<file path="src/rtl/line_follower_pkg.sv">
// Shared definitions for the line-follower robot: motor command codes,
// the ASCII bytes the voice module sends, and the command decoder.
package line_follower_pkg;

  // Motor command codes (shared with the motor block)
  localparam logic [2:0] CMD_AUTO  = 3'b000;
  localparam logic [2:0] CMD_FWD   = 3'b001;
  localparam logic [2:0] CMD_RIGHT = 3'b010;
  localparam logic [2:0] CMD_LEFT  = 3'b011;
  localparam logic [2:0] CMD_STOP  = 3'b100;
  localparam logic [2:0] CMD_REV   = 3'b101;

  // ASCII bytes emitted by the voice recognition module
  localparam logic [7:0] ASCII_F = 8'h46;
  localparam logic [7:0] ASCII_R = 8'h52;
  localparam logic [7:0] ASCII_L = 8'h4C;
  localparam logic [7:0] ASCII_S = 8'h53;
  localparam logic [7:0] ASCII_B = 8'h42;
  localparam logic [7:0] ASCII_A = 8'h41;

  // UART receiver states
  typedef enum logic [2:0] {
    IDLE      = 3'd0,
    START     = 3'd1,
    DATA      = 3'd2,
    STOP      = 3'd3,
    WAIT_IDLE = 3'd4
  } rx_state_t;

  // Result of decoding one received byte
  typedef struct packed {
    logic       hit;
    logic [2:0] code;
  } cmd_dec_t;

  // Map a received byte to a command; hit=0 for bytes we do not know.
  function automatic cmd_dec_t decode_cmd(input logic [7:0] b);
    cmd_dec_t d;
    d.hit  = 1'b1;
    d.code = CMD_AUTO;
    case (b)
      ASCII_F: d.code = CMD_FWD;
      ASCII_R: d.code = CMD_RIGHT;
      ASCII_L: d.code = CMD_LEFT;
      ASCII_S: d.code = CMD_STOP;
      ASCII_B: d.code = CMD_REV;
      ASCII_A: d.code = CMD_AUTO;
      default: d.hit  = 1'b0;
    endcase
    return d;
  endfunction

endpackage

</file>
<file path="src/rtl/uart_rx_byte.sv">
// 8N1 UART byte receiver: input synchroniser, framing FSM and bit timer.
// byte_ok / frame_err are single-cycle strobes asserted in the stop-bit
// sample cycle; rx_byte holds the assembled byte while byte_ok is high.
module uart_rx_byte
  import line_follower_pkg::*;
#(
  parameter int CLKS_PER_BIT = 16
) (
  input  logic       clk,
  input  logic       rst,
  input  logic       rx,
  output logic [7:0] rx_byte,
  output logic       byte_ok,
  output logic       frame_err
);

  localparam int SYNC_STAGES = 2;
  localparam int CNT_W       = (CLKS_PER_BIT > 2) ? $clog2(CLKS_PER_BIT) : 1;
  // First sample lands mid start bit, later ones one bit period apart
  localparam logic [CNT_W-1:0] HALF_LOAD = CNT_W'(CLKS_PER_BIT / 2 - 1);
  localparam logic [CNT_W-1:0] FULL_LOAD = CNT_W'(CLKS_PER_BIT - 1);

  logic [SYNC_STAGES-1:0] sync_reg;
  logic [SYNC_STAGES-1:0] sync_next;
  logic                   rx_s;

  rx_state_t        state_reg, state_next;
  logic [CNT_W-1:0] cnt_reg, cnt_next;
  logic [2:0]       bit_reg, bit_next;
  logic [7:0]       shift_reg, shift_next;

  // Synchroniser chain: stage 0 takes the raw line, each later stage the one before
  generate
    for (genvar gi = 0; gi < SYNC_STAGES; gi++) begin : g_sync
      if (gi == 0) begin : g_first
        assign sync_next[gi] = rx;
      end else begin : g_rest
        assign sync_next[gi] = sync_reg[gi-1];
      end
    end
  endgenerate

  assign rx_s    = sync_reg[SYNC_STAGES-1];
  assign rx_byte = shift_reg;

  // Synchroniser flops, preset to idle-high so reset never looks like a start bit
  always_ff @(posedge clk) begin
    if (rst) sync_reg <= '1;
    else     sync_reg <= sync_next;
  end

  // Receiver state, bit timer, bit index and shift register
  always_ff @(posedge clk) begin
    if (rst) begin
      state_reg <= IDLE;
      cnt_reg   <= '0;
      bit_reg   <= '0;
      shift_reg <= '0;
    end else begin
      state_reg <= state_next;
      cnt_reg   <= cnt_next;
      bit_reg   <= bit_next;
      shift_reg <= shift_next;
    end
  end

  // Framing: next state, timer reload/decrement and result strobes
  always_comb begin
    state_next = state_reg;
    cnt_next   = cnt_reg;
    bit_next   = bit_reg;
    shift_next = shift_reg;
    byte_ok    = 1'b0;
    frame_err  = 1'b0;
    case (state_reg)
      IDLE: begin
        if (!rx_s) begin
          state_next = START;
          cnt_next   = HALF_LOAD;
        end
      end
      START: begin
        if (cnt_reg == '0) begin
          if (rx_s) begin
            state_next = IDLE;            // too short to be a start bit
          end else begin
            state_next = DATA;
            cnt_next   = FULL_LOAD;
            bit_next   = 3'd0;
          end
        end else begin
          cnt_next = cnt_reg - CNT_W'(1);
        end
      end
      DATA: begin
        if (cnt_reg == '0) begin
          shift_next = {rx_s, shift_reg[7:1]};   // LSB arrives first
          cnt_next   = FULL_LOAD;
          if (bit_reg == 3'd7) state_next = STOP;
          else                 bit_next   = bit_reg + 3'd1;
        end else begin
          cnt_next = cnt_reg - CNT_W'(1);
        end
      end
      STOP: begin
        if (cnt_reg == '0) begin
          if (rx_s) begin
            byte_ok    = 1'b1;
            state_next = IDLE;
          end else begin
            frame_err  = 1'b1;
            state_next = WAIT_IDLE;       // ride out a break before rearming
          end
        end else begin
          cnt_next = cnt_reg - CNT_W'(1);
        end
      end
      WAIT_IDLE: begin
        if (rx_s) state_next = IDLE;
      end
      default: state_next = IDLE;
    endcase
  end

endmodule

</file>
<file path="src/rtl/voice_cmd_rx.sv">
// Voice command receiver: turns UART bytes from the voice module into a
// registered motor command, and reverts to auto after a hold period with
// no fresh recognised command.
module voice_cmd_rx
  import line_follower_pkg::*;
#(
  parameter int CLK_HZ  = 50000000,
  parameter int BAUD    = 9600,
  parameter int HOLD_MS = 2000
) (
  input  logic       clk,
  input  logic       rst,
  input  logic       rx,
  output logic [2:0] cmd,
  output logic       cmd_valid,
  output logic       frame_err,
  output logic       timeout
);

  localparam int CLKS_PER_BIT = CLK_HZ / BAUD;
  localparam int HOLD_CYC     = HOLD_MS * (CLK_HZ / 1000);
  localparam int HOLD_W       = (HOLD_CYC > 2) ? $clog2(HOLD_CYC) : 1;
  localparam logic [HOLD_W-1:0] HOLD_LOAD = HOLD_W'(HOLD_CYC - 1);

  logic [7:0]  rx_byte;
  logic        byte_ok;
  logic        byte_err;
  cmd_dec_t    dec;
  logic        load;
  logic        expire;

  logic [2:0]        cmd_reg, cmd_next;
  logic [HOLD_W-1:0] hold_reg, hold_next;
  logic              valid_reg, valid_next;
  logic              ferr_reg, ferr_next;
  logic              tout_reg, tout_next;

  uart_rx_byte #(
    .CLKS_PER_BIT(CLKS_PER_BIT)
  ) u_rx (
    .clk      (clk),
    .rst      (rst),
    .rx       (rx),
    .rx_byte  (rx_byte),
    .byte_ok  (byte_ok),
    .frame_err(byte_err)
  );

  assign cmd       = cmd_reg;
  assign cmd_valid = valid_reg;
  assign frame_err = ferr_reg;
  assign timeout   = tout_reg;

  // Command, hold timer and output pulse registers
  always_ff @(posedge clk) begin
    if (rst) begin
      cmd_reg   <= CMD_AUTO;
      hold_reg  <= '0;
      valid_reg <= 1'b0;
      ferr_reg  <= 1'b0;
      tout_reg  <= 1'b0;
    end else begin
      cmd_reg   <= cmd_next;
      hold_reg  <= hold_next;
      valid_reg <= valid_next;
      ferr_reg  <= ferr_next;
      tout_reg  <= tout_next;
    end
  end

  // Decode and hold timer; a fresh command beats an expiry in the same cycle
  always_comb begin
    dec        = decode_cmd(rx_byte);
    load       = byte_ok && dec.hit;
    expire     = (cmd_reg != CMD_AUTO) && (hold_reg == '0);
    cmd_next   = cmd_reg;
    hold_next  = hold_reg;
    valid_next = 1'b0;
    tout_next  = 1'b0;
    ferr_next  = byte_err;
    if (load) begin
      cmd_next   = dec.code;
      hold_next  = HOLD_LOAD;
      valid_next = 1'b1;
    end else if (expire) begin
      cmd_next  = CMD_AUTO;
      tout_next = 1'b1;
    end else if (cmd_reg != CMD_AUTO) begin
      hold_next = hold_reg - HOLD_W'(1);   // hold_reg is non-zero here
    end
  end

endmodule

</file>
<file path="config.mk">
export PLATFORM = ihp-sg13g2
export DESIGN_NAME = voice_cmd_rx
export DESIGN_NICKNAME = d
export VERILOG_FILES = /design/src/rtl/line_follower_pkg.sv /design/src/rtl/uart_rx_byte.sv /design/src/rtl/voice_cmd_rx.sv
export SDC_FILE = /design/constraint.sdc
export NUM_CORES = 1
export LEC_CHECK = 0
export BUFFER_PORTS_ARGS = -buffer_cell sg13g2_buf_4
export CORE_MARGIN = 25
export CORE_UTILIZATION = 28
export DETAILED_ROUTE_END_ITERATION = 12
export GPL_TIMING_DRIVEN = 0
export PLACE_DENSITY = 0.42
export SLEW_MARGIN = 5
export SYNTH_ARGS = -nofsm -noshare
export SYNTH_HDL_FRONTEND = slang
export SYNTH_SLANG_ARGS = --single-unit
</file>
<file path="constraint.sdc">
create_clock -name clk -period 3.4 [get_ports clk]
set_input_delay 0 -clock clk [delete_from_list [all_inputs] [get_ports clk]]
set_output_delay 0 -clock clk [all_outputs]
set_load 0.01 [all_outputs]
</file>
==> flow_metrics.tcl, run 1 <==
set metrics [dict create \
    crit_path_end_kind "register" \
    yosysTopAreaCell "dfrbpq_1" \
    n_fill_cell 1384 \
    p_int_mw 1.74 \
    cts_inserted_buffers 17 \
    grt_max_degree 17 \
    grtUsageTotal_pct 4.20 \
    drv_fanout 1 \
    r2r-end "hold_reg[14]" \
    synthTopCellsByArea "dfrbpq_1, a21oi_1, nor2_1, o21ai_1, nand3_1" \
    cts_tree "done" \
    pre_cts_ws_ps 1410 \
    start_util_pct 29.0 \
    finalHoldViolations 0 \
    fin_ws_ps 1420 \
    clkSinkCount 62 \
    core-area_um2 21200 \
    root_buffer "buf_8" \
    holdPathEnd "u_rx.cnt_reg[3]" \
    syn_area_per_cell_um2 16.0 \
    violations "fanout limit" \
    gp_congestion 0.462 \
    slew_headroom_pct 83.2 \
    grt_pass1_wl_um 18800 \
    placed_area_um2 6820 \
    clkLatencyLatePin_ps 290 \
    cp_data_arrival_time_ps 2150 \
    power.share.sequential_pct 48.1 \
    dr.pass1.iters 4 \
    setup_tns_ps 0 \
    fmax_ghz 0.504 \
    largest_register_ffs 27 \
    min_period_over_period_pct 58.3 \
    reg2reg_depth 9 \
    synthCells 384 \
    syn_to_final_growth_pct 23.8 \
    cts_buffer_depth 2 \
    ys_seq_area_share_pct 49.5 \
    finalClockSkew_ps 10.0 \
    clk_pin_slew_worst_paths_ps 30 \
    p_clk_share_pct 46.5 \
    finalNetCount 494 \
    switching_share_pct 16.8 \
    rows 38 \
    critical_path_class "register to register" \
    finalWirelength_um 11400 \
    synth_seq_cells 62 \
    finalPower_mw 2.10 \
    p_comb_share_pct 5.5 \
    grt_pass1_vias 3082 \
    hold_depth 3 \
    cts_htree_levels 4 \
    reg2reg_from "u_rx.cnt_reg[0]" \
    status "finished, violations left" \
    rsz0062_at_grt "no" \
    switchingPower_uw 353 \
    mappedNetlistArea_um2 6140 \
    hold_class "input port to register" \
    start_kind "register" \
    first_iter_violations 111 \
    diodes 0 \
    drive_gt1_share_pct 6.92 \
    num_vias 2875 \
    crit_required_ps 3560 \
    yosys_warnings 1 \
    drv_cap 0 \
    cp_max_fo 8 \
    synth_top_area_share_pct 49.5 \
    p_per_area_nw_per_um2 276 \
    antenna_found_initial 0 \
    pin_count 9 \
    design_area_um2 7600 \
    ys_types 33 \
    port_buffers 7 \
    fp.dieH_um 198 \
    period_needed_ps 1980 \
    hold_start "rst" \
    dp_hpwl_um 8560 \
    drc 0 \
    vias_per_cell 5.86 \
    rrSetupSlack_ps 1420 \
    leakagePower_nw 881 \
    fp.dieW_um 198 \
    antenna_left 0 \
    tightestPinTransition_ps 421 \
    ir_drop_uv 3960 \
    wire_per_inst_um 23.2 \
    die_area_um2 39200 \
    overflow 0 \
    final_max_slew_viol_count 0 \
    setup_viol 0 \
    taps 0 \
    final_util_pct 35.9 \
]
## cell usage after synthesis (all sizes together)
master	count
nor4	17
a22oi	2
xor2	7
a21oi	55
dfrbpq	62
mux2	2
or4	6
xnor2	10
nand2	25
and2	7
a21o	3
or3	8
tiehi	1
nand4	6
and3	1
o21ai	22
inv	12
nor3	18
and4	2
or2	7
nor2	36
nand3	21
nor2b	10
nand2b	8
a221oi	5
buf	22
nand3b	9
## critical path, cell delays in order, from the launching register on
cell and delay (ps):
dfrbpq_1 180, buf_8 90, nor4_2 290, nand4_1 400
or4_1 280, buf_4 90, buf_1 120, buf_2 130
buf_1 180, a21oi_1 90
## cell type report
type                       instances  area [um2]  share of cell area [%]
multi-input combinational        287        2810                    37.1
clock inverter                     2        10.9                   0.143
inverter                          12        65.3                   0.860
clock buffer                      17         749                    9.87
tie                               62         450                    5.92
sequential                        62        3040                    40.0
timing repair buffer              27         256                    3.37
buffer                            22         212                    2.80
## metrics by stage
stage | cells | hold WS (ps)
finish | 491 | 24.7
global route | 491 | 50.4
CTS | 491 | 24.9
detailed placement | 471 | 181
global placement | 452 | 179
floorplan | 445 | 105
## worst max path at each step
stage                     from              end  slack, ps
6_report       u_rx.cnt_reg[0]     hold_reg[14]       1420
5_1_grt        u_rx.cnt_reg[0]     hold_reg[22]       1250
4_1_cts        u_rx.cnt_reg[0]      hold_reg[5]       1400
3_5_place_dp   u_rx.cnt_reg[0]     hold_reg[15]       1410
3_3_place_gp   u_rx.cnt_reg[0]  u_rx.cnt_reg[5]       1660
2_1_floorplan  u_rx.cnt_reg[0]  u_rx.cnt_reg[2]       2000
## metal layers
layer / GRT usage [%] / wire length [um] / vias to the layer above
Metal2: 10.2 / 6250 / 1281
Metal3: 6.93 / 5030 / 31
Metal5: 0 / 0 / -
Metal4: 0 / 89 / 0
Metal1: - / - / 1563
## logic make-up (layout without fill, tap and decap cells)
family,after synthesis,after routing,synth area share [%]
DFF,62,62,49.5
buffers and inverters,34,80,4.52
and+or+nand+nor,181,181,27.7
AOI/OAI and AO/OA,87,87,13.6
other,1,62,0.118
muxes,2,2,0.591
xor gates and xnor gates,17,17,4.02
## repair_timing
action,CTS,global route
hold endpoints to repair,1,0
hold buffers,1,0
gates resized for setup,0,0
setup buffers,0,0
## cells in the final DEF (no fill, tap or decap), drive strengths merged, types with 3 or more instances in the layout
master	n
buf	65
or4	6
and2	7
nor2	36
or2	7
nand3	21
or3	8
nand3b	9
tiehi	62
a221oi	5
nand2b	8
nor2b	10
xor2	7
a21o	3
o21ai	22
xnor2	10
nand4	6
nand2	25
inv	14
dfrbpq	62
a21oi	55
nor3	18
nor4	17
## power groups by stage
stage	clock, mW	combinational, mW	sequential (mW)
2_1_floorplan	0	0.0822	1.01
4_1_cts	0.993	0.114	1.01
3_3_place_gp	0	0.109	1.02
6_report	0.975	0.115	1.01
3_5_place_dp	0	0.113	1.02
5_1_grt	1.03	0.129	1.01
No activity file was read; power rests on OpenSTA's default activity.
==> run 2: changes to the inputs <==
==> constraint.sdc (replaced) <==
create_clock -name clk -period 2.05 [get_ports clk]
set_input_delay 0 -clock clk [delete_from_list [all_inputs] [get_ports clk]]
set_output_delay 0 -clock clk [all_outputs]
set_load 0.01 [all_outputs]
==> flow_metrics.tcl, run 2 (synthesis gave the netlist of run 1 again) <==
set metrics [dict create \
    taps 0 \
    p_per_area_nw_per_um2 457 \
    grtUsageTotal_pct 4.20 \
    vias_per_cell 5.79 \
    drv_cap 0 \
    design_area_um2 7650 \
    drv_fanout 1 \
    start_util_pct 29.0 \
    setup_viol 0 \
    crit_path_end_kind "register" \
    fp.dieH_um 198 \
    hold_class "input port to register" \
    start_kind "register" \
    antenna_left 0 \
    port_buffers 7 \
    grt_pass1_wl_um 18800 \
    placed_area_um2 6820 \
    cts_inserted_buffers 17 \
    overflow 0 \
    dp.cells 471 \
    clk_pin_slew_worst_paths_ps 30 \
    period_needed_ps 1800 \
    switching_share_pct 16.8 \
    clkSinkCount 62 \
    rows 38 \
    leakagePower_nw 878 \
    p_clk_share_pct 46.2 \
    finalClockSkew_ps 9.78 \
    cp_max_fo 8 \
    die_area_um2 39200 \
    root_buffer "buf_8" \
    clkLatencyLatePin_ps 290 \
    largest_register_ffs 27 \
    cts_tree "done" \
    violations "fanout limit" \
    finalPower_mw 3.49 \
    ir_drop_uv 6570 \
    drive_gt1_share_pct 7.24 \
    num_vias 2880 \
    antenna_found_initial 0 \
    finalHoldViolations 0 \
    dp_hpwl_um 8560 \
    stdcell_count 497 \
    cts_htree_levels 4 \
    critical_path_class "register to register" \
    drc 0 \
    rsz0062_at_grt "no" \
    finalNetCount 500 \
    p_comb_share_pct 5.9 \
    dr.pass1.iters 4 \
    setup_tns_ps 0 \
    grt_max_degree 17 \
    gp_congestion 0.462 \
    crit_required_ps 2210 \
    fp.dieW_um 198 \
    switchingPower_uw 588 \
    status "finished, violations left" \
    p_int_mw 2.91 \
    pin_count 9 \
    slew_headroom_pct 86.5 \
    first_iter_violations 134 \
    finalWirelength_um 11400 \
    min_period_over_period_pct 87.9 \
    diodes 0 \
    grt_pass1_vias 3082 \
    syn_to_final_growth_pct 24.7 \
    cts_buffer_depth 2 \
    final_max_slew_viol_count 0 \
    core-area_um2 21200 \
    final_cell_mix "dfrbpq_1, tiehi, a21oi_1" \
    tightestPinTransition_ps 340 \
    fmax_ghz 0.555 \
    power.share.sequential_pct 47.9 \
    wire_per_inst_um 22.9 \
    cp_data_arrival_time_ps 1960 \
]
run 2: worst paths after layout:
path | start | to | slack (ps) | depth (start not counted)
setup / recovery | u_rx.cnt_reg[7] | hold_reg[15] | 250 | 9
hold reg to reg | u_rx.sync_reg[0] | u_rx.sync_reg[1] | 280 | 1
setup reg to reg | u_rx.cnt_reg[7] | hold_reg[15] | 250 | 9
hold / removal | rst | u_rx.cnt_reg[3] | 30 | 3
run 2: layout make-up:
type,instances,area [um2]
Buffer,22,212
Clock buffer,17,749
Clock inverter,2,10.9
Fill cell,1383,13500
Inverter,12,65.3
Multi-Input combinational cell,287,2830
Sequential cell,62,3040
Tie cell,62,450
Timing Repair Buffer,33,301
run 2: critical path, cell delays in order (launching register included):
cell and delay (ps):
dfrbpq_1 230, nor4_1 320, nand4_1 170, buf_2 130
or4_1 210, buf_4 80, buf_1 120, buf_2 130
buf_1 180, a21oi_1 90
run 2: through the flow:
| step | util (%) | hold slack, ps | setup slack [ps] |
|---|---|---|---|
| after global routing | 36.1 | 50.3 | 80.5 |
| after detailed placement | 32.2 | 181 | 64.4 |
| after floorplan | - | 105 | 654 |
| after CTS | 35.9 | 24.9 | 54.5 |
| after global placement | 31.6 | 179 | 313 |
| final | 36.1 | 28.3 | 249 |
run 2: metal layers:
metal | vias up | wire length [um] | GRT usage (%) | share of wire (%)
Metal4 | 0 | 60 | 0 | 0.53
Metal5 | - | 0 | 0 | 0
Metal1 | 1579 | - | - | -
Metal2 | 1284 | 6290 | 10.2 | 55
Metal3 | 17 | 5050 | 6.93 | 44
run 2: power groups by stage:
stage / sequential (mW) / combinational [mW] / clock (mW)
global placement: 1.69 / 0.180 / 0
global route: 1.67 / 0.233 / 1.71
finish: 1.67 / 0.208 / 1.61
detailed placement: 1.69 / 0.187 / 0
floorplan: 1.68 / 0.136 / 0
CTS: 1.67 / 0.189 / 1.65
run 2: repair_timing:
| item | 4_1_cts | 5_1_grt |
|---|---|---|
| hold endpoints to repair | 1 | 0 |
| resized for setup | 0 | 1 |
| hold buffers | 1 | 0 |
| setup endpoints to repair | 0 | 24 |
| setup buffers | 0 | 6 |
==> run 3: changes to the inputs <==
--- a/config.mk
+++ b/config.mk
@@ -10,7 +10,6 @@
 export CORE_UTILIZATION = 28
 export DETAILED_ROUTE_END_ITERATION = 12
 export GPL_TIMING_DRIVEN = 0
-export PLACE_DENSITY = 0.42
 export SLEW_MARGIN = 5
 export SYNTH_ARGS = -nofsm -noshare
 export SYNTH_HDL_FRONTEND = slang
==> flow_metrics.tcl, run 3 (synthesis gave the netlist of run 1 again) <==
set metrics [dict create \
    status "finished, violations left" \
    violations "fanout limit" \
    largest_register_ffs 27 \
    wire_per_inst_um 22.3 \
    fp.dieH_um 198 \
    setup_tns_ps 0 \
    core-area_um2 21200 \
    pre_cts_ws_ps 132 \
    metal4_usage_pct 0 \
    first_iter_violations 180 \
    final_cell_mix "dfrbpq_1, tiehi, a21oi_1" \
    period_needed_ps 1900 \
    critical_path_class "register to register" \
    diodes 0 \
    rows 38 \
    drive_gt1_share_pct 7.29 \
    setup_viol 0 \
    crit_buf_inv 3 \
    finalHoldViolations 0 \
    antenna_found_initial 0 \
    start_util_pct 29.0 \
    top_usage_layer "Metal2" \
    reg2reg_depth 9 \
    start_kind "register" \
    design_area_um2 7630 \
    rsz0062_at_grt "no" \
    cp_data_arrival_time_ps 2060 \
    leakagePower_nw 886 \
    grt_pass1_wl_um 18300 \
    final_util_pct 36.0 \
    vias_per_cell 6.18 \
    clkSinkCount 62 \
    dr.pass1.iters 4 \
    hold_class "input port to register" \
    root_buffer "buf_8" \
    grt_use_metal3_pct 5.86 \
    antenna_left 0 \
    overflow 0 \
    crit_chain "buf_8 > nor4_2 > nand4_1 > o21ai_1 > a21o_2 > buf_8 > buf_1 > a221oi_1 > nor2_1" \
    use_metal2_pct 10.4 \
    stdcell_count 494 \
    grt_max_degree 17 \
    clk_pin_slew_worst_paths_ps 30 \
    finalClockSkew_ps 4.23 \
    cts_buffer_depth 2 \
    cp.depth 9 \
    die_area_um2 39200 \
    taps 0 \
    hold_ws_ps 3.98 \
    crit_path_end_kind "register" \
    hold_depth 3 \
    clkLatencyLatePin_ps 290 \
    drc 0 \
    n_fill_cell 1343 \
    num_vias 3054 \
    placed_area_um2 6820 \
    tightestPinTransition_ps 300 \
    grtUsageTotal_pct 3.94 \
    p_per_area_nw_per_um2 458 \
    path_common_cell "buf_8" \
    cts_htree_levels 4 \
    drv_cap 0 \
    finalNetCount 497 \
    port_buffers 7 \
    finalWirelength_um 11000 \
    cp_max_fo 8 \
    drv_fanout 1 \
    grt_pass1_vias 2999 \
    cp_slowest_cell "nand4_1" \
    gp_congestion 0.474 \
    min_period_over_period_pct 92.7 \
    slew_headroom_pct 88.0 \
    cts_inserted_buffers 17 \
    dp.cells 471 \
    fin_ws_ps 150 \
    crit_required_ps 2210 \
    cp_top_family "simple AND/OR/NAND/NOR gates" \
    fp.dieW_um 198 \
    finalPower_mw 3.49 \
    dp_hpwl_um 8140 \
    cpPeakStageDelay_ps 350 \
    fmax_ghz 0.526 \
    ir_drop_uv 6280 \
    final_max_slew_viol_count 0 \
    cts_tree "done" \
    pin_count 9 \
    syn_to_final_growth_pct 24.3 \
]
run 3: cell type report:
cell class                 count  area [um2]  share of cell area [%]
timing repair buffer          30         279                    3.66
tie                           62         450                    5.90
clock inverter                 2        10.9                   0.143
clock buffer                  17         749                    9.82
sequential                    62        3040                    39.8
buffer                        22         212                    2.78
inverter                      12        65.3                   0.856
multi-input combinational    287        2830                    37.0
run 3: power by group:
group	internal, mW	switching [mW]
combinational	0.0709	0.130
clock	1.17	0.450
sequential	1.66	0.0120
run 3: path summary, 6_finish.rpt:
kind	startpoint	slack, ps	end
max	u_rx.cnt_reg[0]	150	u_rx.cnt_reg[7]
min	rst	4	u_rx.cnt_reg[3]
max reg2reg	u_rx.cnt_reg[0]	150	u_rx.cnt_reg[7]
min reg2reg	u_rx.sync_reg[0]	280	u_rx.sync_reg[1]
run 3: repair_timing:
action / CTS / global route
hold endpoints to repair: 1 / 0
resized for setup: 0 / 1
hold buffers: 1 / 0
setup endpoints to repair: 0 / 15
setup buffers: 0 / 3
run 3: layer usage:
metal	routed length [um]	share of wire, %
Metal3	4600	42
Metal5	8	0.073
Metal2	6020	55
Metal4	387	3.5
run 3: tightest hold or removal path: stages:
cell and delay [ps]:
buf_1 90, nand2b_1 90, o21ai_1 70
